`src/rtl/char_link_pkg.sv`:
```
// Framing shared by both ends of the player-state UART link: sync byte, byte order, state record.
// CHAR_TX_CHECKSUM_EN appends an XOR checksum byte; transmitter and receiver must agree on it.
package char_link_pkg;

  localparam logic [7:0] SYNC_BYTE = 8'hA5;

`ifdef CHAR_TX_CHECKSUM_EN
  localparam int PKT_BYTES = 6;
`else
  localparam int PKT_BYTES = 5;
`endif

  localparam int IDX_W = 3;
  typedef logic [IDX_W-1:0] pkt_idx_t;

  localparam pkt_idx_t IDX_SYNC   = 3'd0;
  localparam pkt_idx_t IDX_X_LO   = 3'd1;
  localparam pkt_idx_t IDX_XY_MIX = 3'd2;
  localparam pkt_idx_t IDX_Y_HI   = 3'd3;
  localparam pkt_idx_t IDX_LEVEL  = 3'd4;
  localparam pkt_idx_t IDX_CSUM   = 3'd5;
  localparam pkt_idx_t IDX_LAST   = pkt_idx_t'(PKT_BYTES - 1);

  typedef struct packed {
    logic [11:0] x;
    logic [11:0] y;
    logic [1:0]  level;
  } char_state_t;

  typedef enum logic [2:0] {
    T_IDLE,
    T_LOAD,
    T_SEND,
    T_WAIT,
    T_DONE
  } tx_state_e;

  typedef enum logic [1:0] {
    S_IDLE,
    S_START,
    S_DATA,
    S_STOP
  } ser_state_e;

  function automatic logic [7:0] pkt_byte(input char_state_t s, input pkt_idx_t idx);
    logic [7:0] b;
    b = 8'h00;
    case (idx)
      IDX_SYNC:   b = SYNC_BYTE;
      IDX_X_LO:   b = s.x[7:0];
      IDX_XY_MIX: b = {s.y[3:0], s.x[11:8]};
      IDX_Y_HI:   b = s.y[11:4];
      IDX_LEVEL:  b = {6'b0, s.level};
`ifdef CHAR_TX_CHECKSUM_EN
      IDX_CSUM:   b = s.x[7:0] ^ {s.y[3:0], s.x[11:8]} ^ s.y[11:4] ^ {6'b0, s.level};
`endif
      default:    b = 8'h00;
    endcase
    return b;
  endfunction

endpackage

```
`src/rtl/uart_tx_byte.sv`:
```
// 8N1 byte serializer, LSB first, idle high; accepts a byte only in S_IDLE (byte_valid & byte_ready).
// The S_IDLE handshake cycle supplies the last stop-bit cycle, so chained bytes abut with no gap.
module uart_tx_byte
  import char_link_pkg::*;
#(
  parameter int CLKS_PER_BIT = 564
) (
  input  logic       clk,
  input  logic       rst,
  input  logic       byte_valid,
  input  logic [7:0] byte_data,
  output logic       byte_ready,
  output logic       tx,
  output logic       byte_done
);

  localparam int BW = $clog2(CLKS_PER_BIT);
  localparam logic [BW-1:0] BAUD_LAST = BW'(CLKS_PER_BIT - 1);
  localparam logic [BW-1:0] STOP_LAST = BW'(CLKS_PER_BIT - 2);

  ser_state_e    state_q, state_d;
  logic [BW-1:0] baud_q, baud_d;
  logic [2:0]    bit_q, bit_d;
  logic [7:0]    shift_q, shift_d;
  logic          tx_q, tx_d;

  always_comb begin
    state_d    = state_q;
    baud_d     = baud_q;
    bit_d      = bit_q;
    shift_d    = shift_q;
    byte_done  = 1'b0;
    byte_ready = (state_q == S_IDLE);

    case (state_q)
      S_IDLE: begin
        if (byte_valid) begin
          shift_d = byte_data;
          baud_d  = '0;
          state_d = S_START;
        end
      end
      S_START: begin
        if (baud_q == BAUD_LAST) begin
          baud_d  = '0;
          bit_d   = 3'd0;
          state_d = S_DATA;
        end else begin
          baud_d = baud_q + BW'(1);
        end
      end
      S_DATA: begin
        if (baud_q == BAUD_LAST) begin
          baud_d  = '0;
          shift_d = {1'b0, shift_q[7:1]};
          bit_d   = bit_q + 3'd1;
          if (bit_q == 3'd7) begin
            state_d = S_STOP;
          end
        end else begin
          baud_d = baud_q + BW'(1);
        end
      end
      S_STOP: begin
        // Stop ends one cycle early here; the following S_IDLE cycle is its final (high) cycle.
        if (baud_q == STOP_LAST) begin
          baud_d    = '0;
          byte_done = 1'b1;
          state_d   = S_IDLE;
        end else begin
          baud_d = baud_q + BW'(1);
        end
      end
      default: state_d = S_IDLE;
    endcase

    case (state_d)
      S_START: tx_d = 1'b0;
      S_DATA:  tx_d = shift_d[0];
      default: tx_d = 1'b1;
    endcase
  end

  always_ff @(posedge clk) begin
    if (rst) begin
      state_q <= S_IDLE;
      baud_q  <= '0;
      bit_q   <= 3'd0;
      shift_q <= 8'h00;
      tx_q    <= 1'b1;
    end else begin
      state_q <= state_d;
      baud_q  <= baud_d;
      bit_q   <= bit_d;
      shift_q <= shift_d;
      tx_q    <= tx_d;
    end
  end

  assign tx = tx_q;

endmodule

```
`src/rtl/char_state_uart_tx.sv`:
```
// Player-state UART transmitter: snapshots x/y/level on an accepted send_req, start bit 2 cycles later.
// Sends 5 bytes (6 with CHAR_TX_CHECKSUM_EN); requests while busy are dropped, not queued.
module char_state_uart_tx
  import char_link_pkg::*;
#(
  parameter int CLK_HZ       = 65_000_000,
  parameter int BAUD         = 115_200,
  parameter int CLKS_PER_BIT = CLK_HZ / BAUD
) (
  input  logic        clk,
  input  logic        rst,
  input  logic        send_req,
  input  logic [11:0] x_value,
  input  logic [11:0] y_value,
  input  logic [1:0]  level,
  output logic        tx,
  output logic        busy,
  output logic        done
);

  tx_state_e   state_q, state_d;
  char_state_t snap_q, snap_d;
  pkt_idx_t    idx_q, idx_d;
  logic        busy_q, busy_d;
  logic        done_q, done_d;

  logic        byte_valid;
  logic        byte_ready;
  logic        byte_done;
  logic [7:0]  byte_data;

  always_comb begin
    state_d    = state_q;
    snap_d     = snap_q;
    idx_d      = idx_q;
    byte_valid = 1'b0;
    byte_data  = pkt_byte(snap_q, idx_q);

    case (state_q)
      T_IDLE: begin
        if (send_req) begin
          snap_d.x     = x_value;
          snap_d.y     = y_value;
          snap_d.level = level;
          idx_d        = IDX_SYNC;
          state_d      = T_LOAD;
        end
      end
      // The serializer is always idle in LOAD, so byte 0 is offered at once to hit the n+2 start bit.
      T_LOAD, T_SEND: begin
        byte_valid = 1'b1;
        state_d    = byte_ready ? T_WAIT : T_SEND;
      end
      T_WAIT: begin
        if (byte_done) begin
          if (idx_q == IDX_LAST) begin
            state_d = T_DONE;
          end else begin
            idx_d   = idx_q + pkt_idx_t'(1);
            state_d = T_SEND;
          end
        end
      end
      T_DONE:  state_d = T_IDLE;
      default: state_d = T_IDLE;
    endcase

    // DONE coincides with the final stop cycle on the line; done/busy flags land one cycle later.
    busy_d = (state_d != T_IDLE);
    done_d = (state_q == T_DONE);
  end

  always_ff @(posedge clk) begin
    if (rst) begin
      state_q <= T_IDLE;
      snap_q  <= '0;
      idx_q   <= IDX_SYNC;
      busy_q  <= 1'b0;
      done_q  <= 1'b0;
    end else begin
      state_q <= state_d;
      snap_q  <= snap_d;
      idx_q   <= idx_d;
      busy_q  <= busy_d;
      done_q  <= done_d;
    end
  end

  uart_tx_byte #(
    .CLKS_PER_BIT(CLKS_PER_BIT)
  ) u_ser (
    .clk       (clk),
    .rst       (rst),
    .byte_valid(byte_valid),
    .byte_data (byte_data),
    .byte_ready(byte_ready),
    .tx        (tx),
    .byte_done (byte_done)
  );

  assign busy = busy_q;
  assign done = done_q;

endmodule

```
`config.mk`:
```
export PLATFORM = asap7
export DESIGN_NAME = char_state_uart_tx
export DESIGN_NICKNAME = d
export VERILOG_FILES = /design/src/rtl/char_link_pkg.sv /design/src/rtl/uart_tx_byte.sv /design/src/rtl/char_state_uart_tx.sv
export SDC_FILE = /design/constraint.sdc
export NUM_CORES = 1
export LEC_CHECK = 0
export ABC_CLOCK_PERIOD_IN_PS = 350
export BUFFER_PORTS_ARGS = -buffer_cell BUFx4_ASAP7_75t_R
export CAP_MARGIN = 15
export CELL_PAD_IN_SITES_DETAIL_PLACEMENT = 1
export CELL_PAD_IN_SITES_GLOBAL_PLACEMENT = 2
export CORE_UTILIZATION = 35
export CORNER = TC
export CTS_CLUSTER_DIAMETER = 8
export DETAILED_ROUTE_END_ITERATION = 10
export GPL_TIMING_DRIVEN = 0
export HOLD_SLACK_MARGIN = 10.0
export PLACE_DENSITY = 0.79
export RECOVER_POWER = 50
export SYNTH_ARGS = -nofsm -noshare
export SYNTH_HDL_FRONTEND = slang
export SYNTH_SLANG_ARGS = --single-unit
```
`constraint.sdc`:
```
# times in ps, capacitances in fF
create_clock -name clk -period 350 [get_ports clk]
set_input_delay 52.5 -clock clk [delete_from_list [all_inputs] [get_ports clk]]
set_output_delay 52.5 -clock clk [all_outputs]
set_load 2 [all_outputs]
```
==> run_results.csv, run 1 <==
group,metric,value,unit
sta,slew_headroom,0.792,
final_layout,diodes,0,
cts,clockRootBuffer,"BUFx4",
cts,cts_tree,"built",
sta,rsz0062_at_grt,"no",
final_layout,drive_above_1_share,0.408,
synthesis,synth-seq-cells,58,
synthesis,synth_cells,311,
critical_path,critPathBufInv,0,
drt,drcViolationCount,0,
global_routing,grt_pass1_vias,2740,
cts,clk_pin_slew_worst_paths,22,ps
sta,worst_slew_pin_slew,66.6,ps
critical_path,crit_path_end_kind,"flop",
synthesis,ys.warnings.count,1,
sta,setup_tns,0,ps
final_layout,final_core_util,0.428,
pwr,peakVddDrop,4020,uV
critical_path,path_delay_family,"simple AND/OR/NAND/NOR gates",
sta,fin_skew,4.11,ps
critical_path,reg2reg_from,"state_q[1]",
run,max_cap_viol_count,0,
die,core_area,114,um^2
global_routing,track_usage,0.0629,
place,portBuffers,30,
hold_path,hold_depth,2,
die,num_rows,39,
drt,vias,2844,
drt,firstDrtPassIters,3,
hold_path,hold_class,"input port to flop",
final_layout,fillCellCount,730,
sta,max_freq,3.00,GHz
sta,final_max_slew_viol_count,0,
critical_path,r2r_slack,16,ps
die,die_w,12.8,um
drt,drt-m2-wl,363,um
drt,viasPerCell,6.52,
place,gp_congestion,0.510,
synthesis,synth.cell_area,41.2,um^2
critical_path,crit_required,400,ps
sta,fin_crit_sh,0.954,
cts,cts.path.max_buffers,2,
critical_path,arrival,384,ps
critical_path,path_depth,6,
critical_path,path_class,"flop to flop",
pwr,p_per_area,13200,mW/mm^2
sta,finalHoldViolCount,0,
global_routing,grt_pass1_wl,1.32,mm
drt,wirelength,816,um
place,dp.final_hpwl,595,um
critical_path,critPathMaxStageDelay,80,ps
place,dp_worst_setup_slack,-13.3,ps
synthesis,yosysSeqAreaShare,0.411,
critical_path,endpoint,"u_ser.baud_q[8]",
die,start_util,0.362,
cts,cts_sinks,58,
sta,layout_setup_ws,16.2,ps
cts,numCtsBuffers,9,
synthesis,syn_nets,340,
drt,ant_nets,0,
pwr,p_leak,42.7,nW
critical_path,worstReg2RegEnd,"u_ser.baud_q[8]",
die,fp.dieArea,165,um^2
status,status,"complete, no violations",
synthesis,synth.distinct_cells,30,
critical_path,reg2regPathDepth,6,
drt,m4_length,49,um
sta,final-setup-viol-count,0,
global_routing,grt-ovfl-total,0,
final_layout,area_growth,18.2,%
drt,wl_m3,380,um
cts,clk_latency,62,ps
drt,drt_iter0_markers,56,
critical_path,slowest_stage,"DFFHQNx1",
critical_path,path_cells,"XOR2x1, AOI211x1, OR5x1, OR4x1, XOR2x2, AND2x4",
critical_path,startpoint,"state_q[1]",
drt,drt-wirelength-per-cell,1.87,um
critical_path,critPathMaxFanout,6,
sta,period_minus_slack,334,ps
sta,whs,15.3,ps
die,io_pins,32,
global_routing,grt_max_degree,11,
final_layout,mostFrequentLayoutCell,"DFFHQNx1",
final_layout,layout.nets,382,
final_layout,final_cell_mix,"58 x DFFHQNx1, 40 x NAND2x1, 39 x BUFx4",
critical_path,worstSetupStartpointType,"flop",
cts,h-tree-depth,3,
pwr,fin_total_pwr,641,uW
synthesis,syn_avg_cell_area,0.132,um^2
die,die_h,12.8,um
-- through the flow --
step	cells	instance area (um^2)
3_5_place_dp	419	46.5
4_1_cts	436	48.6
2_1_floorplan	311	41.2
6_report	436	48.6
3_3_place_gp	419	46.5
5_1_grt	436	48.6
-- cell usage after synthesis (all sizes together) --
cell type	n	area, um^2
AND2	15	1.37
AND3	15	1.33
AND4	6	0.612
AND5	1	0.117
AO21	13	1.14
AO211	1	0.233
AO221	4	0.583
AO31	1	0.233
AOI21	4	0.467
AOI211	4	0.700
BUF	21	1.60
DFFHQN	58	16.9
INV	21	0.919
NAND2	40	3.50
NAND3	1	0.160
NOR2	15	1.31
NOR3	1	0.160
OA21	12	1.22
OA211	31	3.62
OA22	4	0.583
OAI21	6	0.700
OR2	10	0.875
OR3	17	1.49
OR4	2	0.204
OR5	4	0.467
XOR2	4	0.656
-- layer usage --
layer	vias up	global-route usage	share of wire
M7	-	0	0
M3	101	0.115	0.47
M5	0	0.0180	0.027
M4	20	0.0292	0.060
M6	0	0	0
M2	1552	0.146	0.44
M1	1171	-	-
-- layout make-up --
| cell class | instances | area [um^2] | area share |
|---|---|---|---|
| clock buffers | 14 | 1.91 | 0.0393 |
| flip-flops and latches | 58 | 16.9 | 0.348 |
| inverters | 21 | 0.919 | 0.0189 |
| multi-input cells | 211 | 21.7 | 0.447 |
| well taps | 78 | 2.27 | 0.0468 |
| plain buffers | 21 | 1.60 | 0.0330 |
| repair buffers | 31 | 3.15 | 0.0647 |
| clock inverters | 2 | 0.146 | 0.00300 |
-- cells by family after synthesis --
group	after synthesis	share of synthesized area
AOI/OAI and AO/OA	80	0.230
buffers and inverters	42	0.0613
DFF	58	0.411
and+or+nand+nor	127	0.282
xor gates and xnor gates	4	0.0159
-- power by group --
group	switching [mW]	internal [mW]
Combinational	0.0909	0.0986
Clock	0.0772	0.104
Sequential	0.0223	0.248
Total	0.190	0.451
-- worst min path at each step --
stage                startpoint          endpoint  slack, ps
6_report                    rst        state_q[0]         15
5_1_grt                     rst        state_q[0]         12
4_1_cts                     rst        state_q[0]         14
3_5_place_dp   u_ser.shift_q[7]  u_ser.shift_q[7]         65
3_3_place_gp   u_ser.shift_q[7]  u_ser.shift_q[7]         64
2_1_floorplan  u_ser.shift_q[7]  u_ser.shift_q[7]         62
-- flip-flops by register name (all words and copies together) (netlist names), 2 cells and up --
register,cells
idx_q,3
state_q,3
u_ser.shift_q,8
u_ser.baud_q,10
u_ser.bit_q,3
u_ser.state_q,2
snap_q,26
-- what timing repair did --
action                                  CTS  global route
endpoints found under the setup margin    2             0
setup buffers                             1             0
resized for setup                         0             0
hold buffers                              0             0
(Power assumes the default switching activity.)
==> inputs of run 2 (changes only) <==
--- a/config.mk
+++ b/config.mk
@@ -6,17 +6,17 @@
 export NUM_CORES = 1
 export LEC_CHECK = 0
 export ABC_CLOCK_PERIOD_IN_PS = 350
-export BUFFER_PORTS_ARGS = -buffer_cell BUFx4_ASAP7_75t_R
 export CAP_MARGIN = 15
 export CELL_PAD_IN_SITES_DETAIL_PLACEMENT = 1
 export CELL_PAD_IN_SITES_GLOBAL_PLACEMENT = 2
-export CORE_UTILIZATION = 35
+export CORE_UTILIZATION = 38
 export CORNER = TC
 export CTS_CLUSTER_DIAMETER = 8
 export DETAILED_ROUTE_END_ITERATION = 10
+export DONT_BUFFER_PORTS = 1
 export GPL_TIMING_DRIVEN = 0
 export HOLD_SLACK_MARGIN = 10.0
-export PLACE_DENSITY = 0.79
+export PLACE_DENSITY = 0.8
 export RECOVER_POWER = 50
 export SYNTH_ARGS = -nofsm -noshare
 export SYNTH_HDL_FRONTEND = slang
==> run_results.csv, run 2 (same netlist as run 1, synthesis figures left out) <==
group,metric,value,unit
status,status,"complete, no violations",
global_routing,globalRoutem4Util,0.0229,
critical_path,crit_path_end_kind,"flop",
final_layout,regMostFlops,"snap_q",
sta,final_max_slew_viol_count,0,
cts,clockRootBuffer,"BUFx2",
place,gp_congestion,0.531,
cts,h-tree-depth,3,
sta,max_freq,2.97,GHz
drt,drt_iter0_markers,90,
cts,cts_resized,0,
sta,slew_headroom,0.793,
global_routing,grt.busiest_layer,"M2",
final_layout,diodes,0,
global_routing,grt_pass1_wl,1.35,mm
cts,cts_tree,"built",
pwr,comb_power_share,0.311,
sta,fin_skew,6.05,ps
sta,finalHoldViolCount,0,
die,num_rows,38,
pwr,internal-power,409,uW
cts,cts_sinks,58,
final_layout,largest_reg_flops,26,
sta,rsz0062_at_grt,"no",
cts,numCtsBuffers,9,
global_routing,grt_max_degree,11,
final_layout,area_growth,16.6,%
die,start_util,0.387,
global_routing,grt_util_m3,0.140,
sta,period_minus_slack,337,ps
final_layout,fillCellCount,702,
final_layout,final_cell_mix,"71 x BUFx2, 58 x DFFHQNx1, 40 x NAND2x1",
critical_path,worstSetupStartpointType,"flop",
final_layout,mostFrequentLayoutCell,"BUFx2",
sta,whs,15.6,ps
final_layout,reg_top3,"snap_q (26), u_ser.baud_q (10), u_ser.shift_q (8)",
drt,wirelength,857,um
place,portBuffers,0,
critical_path,path_class,"flop to flop",
pwr,p_clk_frac,0.238,
drt,firstDrtPassIters,4,
sta,final-setup-viol-count,0,
drt,drt-wirelength-per-cell,1.93,um
die,io_pins,32,
critical_path,critPathMaxFanout,6,
drt,viasPerCell,6.58,
cts,clk_pin_slew_worst_paths,30,ps
pwr,p_per_area,12400,mW/mm^2
global_routing,grt_pass1_vias,2911,
critical_path,crit_required,400,ps
sta,worst_slew_pin_slew,66.3,ps
final_layout,drive_above_1_share,0.425,
place,post_dp_cell_area,43.4,um^2
drt,ant_nets,0,
global_routing,grt_util_m2,0.152,
die,fp.dieArea,154,um^2
pwr,p_sw,189,uW
sta,fin_crit_sh,0.962,
hold_path,hold_class,"input port to flop",
pwr,p_sw_frac,0.316,
die,core_area,106,um^2
pwr,seqPwrFrac,0.451,
drt,drcViolationCount,0,
global_routing,track_usage,0.0698,
cts,cts.path.max_buffers,2,
final_layout,layout.nets,393,
critical_path,r2r_slack,13,ps
drt,vias,2930,
pwr,peakVddDrop,3880,uV
run,max_cap_viol_count,0,
critical_path,arrival,387,ps
die,die_w,12.4,um
die,die_h,12.4,um
place,dp.final_hpwl,589,um
final_layout,design_area,48.0,um^2
pwr,p_leak,41.0,nW
cts,clk_latency,63,ps
global_routing,grt-ovfl-total,0,
[run 2: cell count changes in the layout (fill, tap and decap cells not counted)]
cell	previous run	this run
BUFx2	20	71
BUFx24	1	0
BUFx4f	3	0
INVx3	2	3
BUFx4	39	0
BUFx10	1	3
[run 2: what timing repair did]
item | CTS | global route
setup buffers | 1 | 0
hold buffers | 26 | 15
endpoints found under the hold margin | 26 | 15
endpoints found under the setup margin | 2 | 0
[run 2: layer usage]
| layer | wire [um] | vias up |
|---|---|---|
| M1 | - | 1192 |
| M2 | 362 | 1607 |
| M3 | 418 | 104 |
| M4 | 47 | 27 |
| M5 | 28 | 0 |
| M6 | 0 | 0 |
| M7 | 0 | - |
[run 2: final cells by class]
type | instances | area (um^2) | area share
tap | 76 | 2.22 | 0.0462
clock inverter | 3 | 0.219 | 0.00456
multi-input combinational | 211 | 21.7 | 0.452
inverter | 21 | 0.919 | 0.0191
sequential | 58 | 16.9 | 0.352
buffer | 21 | 1.60 | 0.0334
timing repair buffer | 42 | 3.08 | 0.0641
clock buffer | 13 | 1.34 | 0.0279
[run 2: worst paths after layout]
path | from | endpoint | cells after the start
worst max-delay path | state_q[1] | u_ser.baud_q[8] | 6
worst min-delay path | rst | state_q[0] | 2
worst max register to register | state_q[1] | u_ser.baud_q[8] | 6
worst min register to register | u_ser.shift_q[7] | u_ser.shift_q[7] | 2
[run 2: worst max-delay path, cell delays in order (launching register included)]
cell and delay (ps):
DFFHQNx1 81, XOR2x1 34, AOI211x1 28, OR5x1 67
OR4x1 55, XOR2x2 41, AND2x4 18
[run 2: power by group through the flow]
stage,registers [mW],logic (mW),clock network [mW]
after global placement,0.278,0.174,0
after CTS,0.270,0.184,0.144
final,0.270,0.186,0.142
after detailed placement,0.279,0.175,0
after floorplan,0.276,0.157,0
after global routing,0.272,0.195,0.152
[run 2: per-stage QoR]
step	total power, mW	worst slack (ps)	setup TNS [ps]	instances	util
after CTS	0.597	13.2	0	430	0.441
after global routing	0.619	1.13	0	445	0.451
final	0.598	13.2	0	445	0.451
after floorplan	0.433	8.70	0	311	-
after detailed placement	0.454	-14.6	-20.4	387	0.408
after global placement	0.452	-11.3	-13.8	387	0.408
==> inputs of run 3 (changes only) <==
--- a/config.mk
+++ b/config.mk
@@ -6,18 +6,19 @@
 export NUM_CORES = 1
 export LEC_CHECK = 0
 export ABC_CLOCK_PERIOD_IN_PS = 350
+export BUFFER_PORTS_ARGS = -buffer_cell BUFx4_ASAP7_75t_R
 export CAP_MARGIN = 15
 export CELL_PAD_IN_SITES_DETAIL_PLACEMENT = 1
 export CELL_PAD_IN_SITES_GLOBAL_PLACEMENT = 2
-export CORE_UTILIZATION = 38
+export CORE_UTILIZATION = 36
 export CORNER = TC
 export CTS_CLUSTER_DIAMETER = 8
 export DETAILED_ROUTE_END_ITERATION = 10
-export DONT_BUFFER_PORTS = 1
 export GPL_TIMING_DRIVEN = 0
 export HOLD_SLACK_MARGIN = 10.0
 export PLACE_DENSITY = 0.8
-export RECOVER_POWER = 50
 export SYNTH_ARGS = -nofsm -noshare
 export SYNTH_HDL_FRONTEND = slang
+export SYNTH_HIERARCHICAL = 1
+export SYNTH_MINIMUM_KEEP_SIZE = 0
 export SYNTH_SLANG_ARGS = --single-unit
==> run_results.csv, run 3 <==
group,metric,value,unit
drt,viasPerCell,6.47,
drt,drt_iter0_markers,27,
synthesis,synth.distinct_cells,39,
sta,finalHoldViolCount,0,
sta,final-setup-viol-count,0,
die,num_rows,40,
drt,drt-wirelength-per-cell,1.87,um
critical_path,crit_top_cell,"OR5x1",
synthesis,synth.cell_area,43.5,um^2
cts,ctsHoldBuffers,0,
critical_path,critPathMaxStageDelay,58,ps
die,die_w,13.0,um
pwr,p_leak,48.8,nW
synthesis,yosysSeqAreaShare,0.389,
synthesis,synth_top_cell_by_area,"DFFHQNx1",
drt,ant_nets,0,
global_routing,grt_pass1_vias,3033,
global_routing,grt-ovfl-total,0,
synthesis,async_reset_ff_frac,0,
drt,vias,2988,
synthesis,synth_top_area_share,0.389,
cts,cts_sinks,58,
final_layout,mostFrequentLayoutCell,"DFFHQNx1",
sta,slew_headroom,0.758,
sta,fin_crit_sh,0.968,
pwr,fin_total_pwr,664,uW
critical_path,path_class,"flop to flop",
critical_path,arrival,394,ps
synthesis,ys.warnings.count,33,
die,die_h,13.0,um
synthesis,syn_avg_cell_area,0.133,um^2
final_layout,reg_top3,"snap_q (26), u_ser/baud_q (10), u_ser/shift_q (8)",
sta,worst_slew_pin_slew,77.4,ps
critical_path,crit_path_end_kind,"flop",
drt,firstDrtPassIters,4,
final_layout,final_core_util,0.437,
hold_path,hold_class,"input port to flop",
synthesis,synth_cells,328,
die,core_area,118,um^2
sta,rsz0062_at_grt,"no",
sta,period_minus_slack,339,ps
sta,final_max_slew_viol_count,0,
critical_path,crit_required,406,ps
critical_path,path_delay_family,"simple AND/OR/NAND/NOR gates",
die,io_pins,32,
global_routing,track_usage,0.0672,
cts,clockRootBuffer,"BUFx4",
final_layout,layout.nets,406,
final_layout,largest_reg_flops,26,
final_layout,diodes,0,
synthesis,synthTopCellsByArea,"DFFHQNx1 39%, OA211x2 9.1%, NAND2x1 7.8%",
die,start_util,0.368,
sta,fin_skew,4.00,ps
critical_path,critPathMaxFanout,5,
critical_path,critPathBufInv,3,
place,portBuffers,31,
cts,clk_pin_slew_worst_paths,22,ps
synthesis,post-synth-top-count-cell,"DFFHQNx1",
drt,drcViolationCount,0,
cts,cts.path.max_buffers,2,
critical_path,path_cells,"OR2x6, OR5x1, BUFx6f, OR5x1, INVx2, INVx1, OR4x1, OA21x2, OA211x2",
sta,max_freq,2.95,GHz
cts,h-tree-depth,3,
cts,numCtsBuffers,9,
run,max_cap_viol_count,0,
global_routing,grt_max_degree,11,
place,dp.final_hpwl,624,um
pwr,peakVddDrop,4390,uV
drt,wirelength,865,um
synthesis,synth-main-ff-cell,"DFFHQNx1",
status,status,"complete, no violations",
sta,setup_tns,0,ps
final_layout,drive_above_1_share,0.448,
pwr,p_per_area,12800,mW/mm^2
place,gp_congestion,0.511,
synthesis,synth-seq-cells,58,
final_layout,area_growth,18.9,%
final_layout,fillCellCount,779,
final_layout,final_cell_mix,"58 x DFFHQNx1, 40 x BUFx4, 39 x NAND2x1",
die,fp.dieArea,169,um^2
cts,cts_tree,"built",
final_layout,regMostFlops,"snap_q",
critical_path,worstSetupStartpointType,"flop",
global_routing,grt_pass1_wl,1.43,mm
sta,whs,16.0,ps
synthesis,syn_nets,357,
critical_path,slowest_stage,"DFFHQNx1",
cts,clk_latency,61,ps
synthesis,synthTopCellsByCount,"58 x DFFHQNx1, 39 x NAND2x1, 34 x OA211x2",
run 3: cell count changes in the layout (fill, tap and decap cells not counted), sizes merged, moves of 4 or more:
cell / previous run / this run
OA21: 12 / 21
INV: 24 / 31
AND2: 15 / 20
AND3: 15 / 10
AO21: 13 / 18
BUF: 76 / 71
OAI22: 0 / 5
OR3: 17 / 12
OR4: 2 / 7
AO221: 4 / 0
OA22: 4 / 0
run 3: worst paths after layout:
kind,endpoint,cells after the start,start,slack (ps)
max,idx_q[2],9,u_ser/baud_q[5],11
min,idx_q[0],2,rst,16
max reg2reg,idx_q[2],9,u_ser/baud_q[5],11
min reg2reg,u_ser/shift_q[5],2,u_ser/shift_q[5],70
run 3: worst reg2reg max path, stage delays in order (launching register included):
cell      delay, ps
DFFHQNx1         58
OR2x6            33
OR5x1            43
BUFx6f           22
OR5x1            50
INVx2            13
INVx1            11
OR4x1            43
OA21x2           28
OA211x2          31
run 3: stage by stage:
step	instances	worst slack, ps	instance area, um^2
final	462	11.3	51.7
after CTS	461	0.555	51.7
after floorplan	328	7.05	43.5
after global routing	462	4.48	51.7
after global placement	439	-20.7	49.0
after detailed placement	439	-22.5	49.0
run 3: cell type report:
class                   instances  area [um^2]  share of cell area
clock buffers                  14         1.95              0.0378
plain buffers                  19         2.19              0.0423
clock inverters                 2        0.146             0.00282
flip-flops and latches         58         16.9               0.327
repair buffers                 38         3.78              0.0730
inverters                      29         1.30              0.0251
well taps                      80         2.33              0.0451
multi-input cells             222         23.1               0.447
run 3: cell families (layout without fill, tap and decap cells):
kind of cell | count (synthesis) | count (layout) | share of synthesized area
AO/OA/AOI/OAI | 93 | 93 | 0.247
XOR/XNOR | 6 | 6 | 0.0221
flip-flops | 58 | 58 | 0.389
AND/OR/NAND/NOR | 123 | 123 | 0.262
buffers and inverters | 48 | 102 | 0.0797
run 3: report_power, final:
part           switching, mW  leakage (nW)  internal, mW
registers             0.0235          13.0         0.246
clock network         0.0760          2.76         0.108
logic                 0.0989          33.1         0.111
total                  0.198          48.8         0.465
run 3: layer usage:
layer  routed length, um  up-vias  global-route usage
M1                     -     1235                   -
M2                   361     1632               0.145
M3                   435      102               0.139
M4                    48       19              0.0227
M5                    19        0              0.0210
M6                     0        0                   0
M7                     0        -                   0
run 3: timing repair:
action	in CTS	in global routing
pin swaps	3	2
endpoints found under the setup margin	9	3
gates resized for setup	1	0
setup buffers	6	1
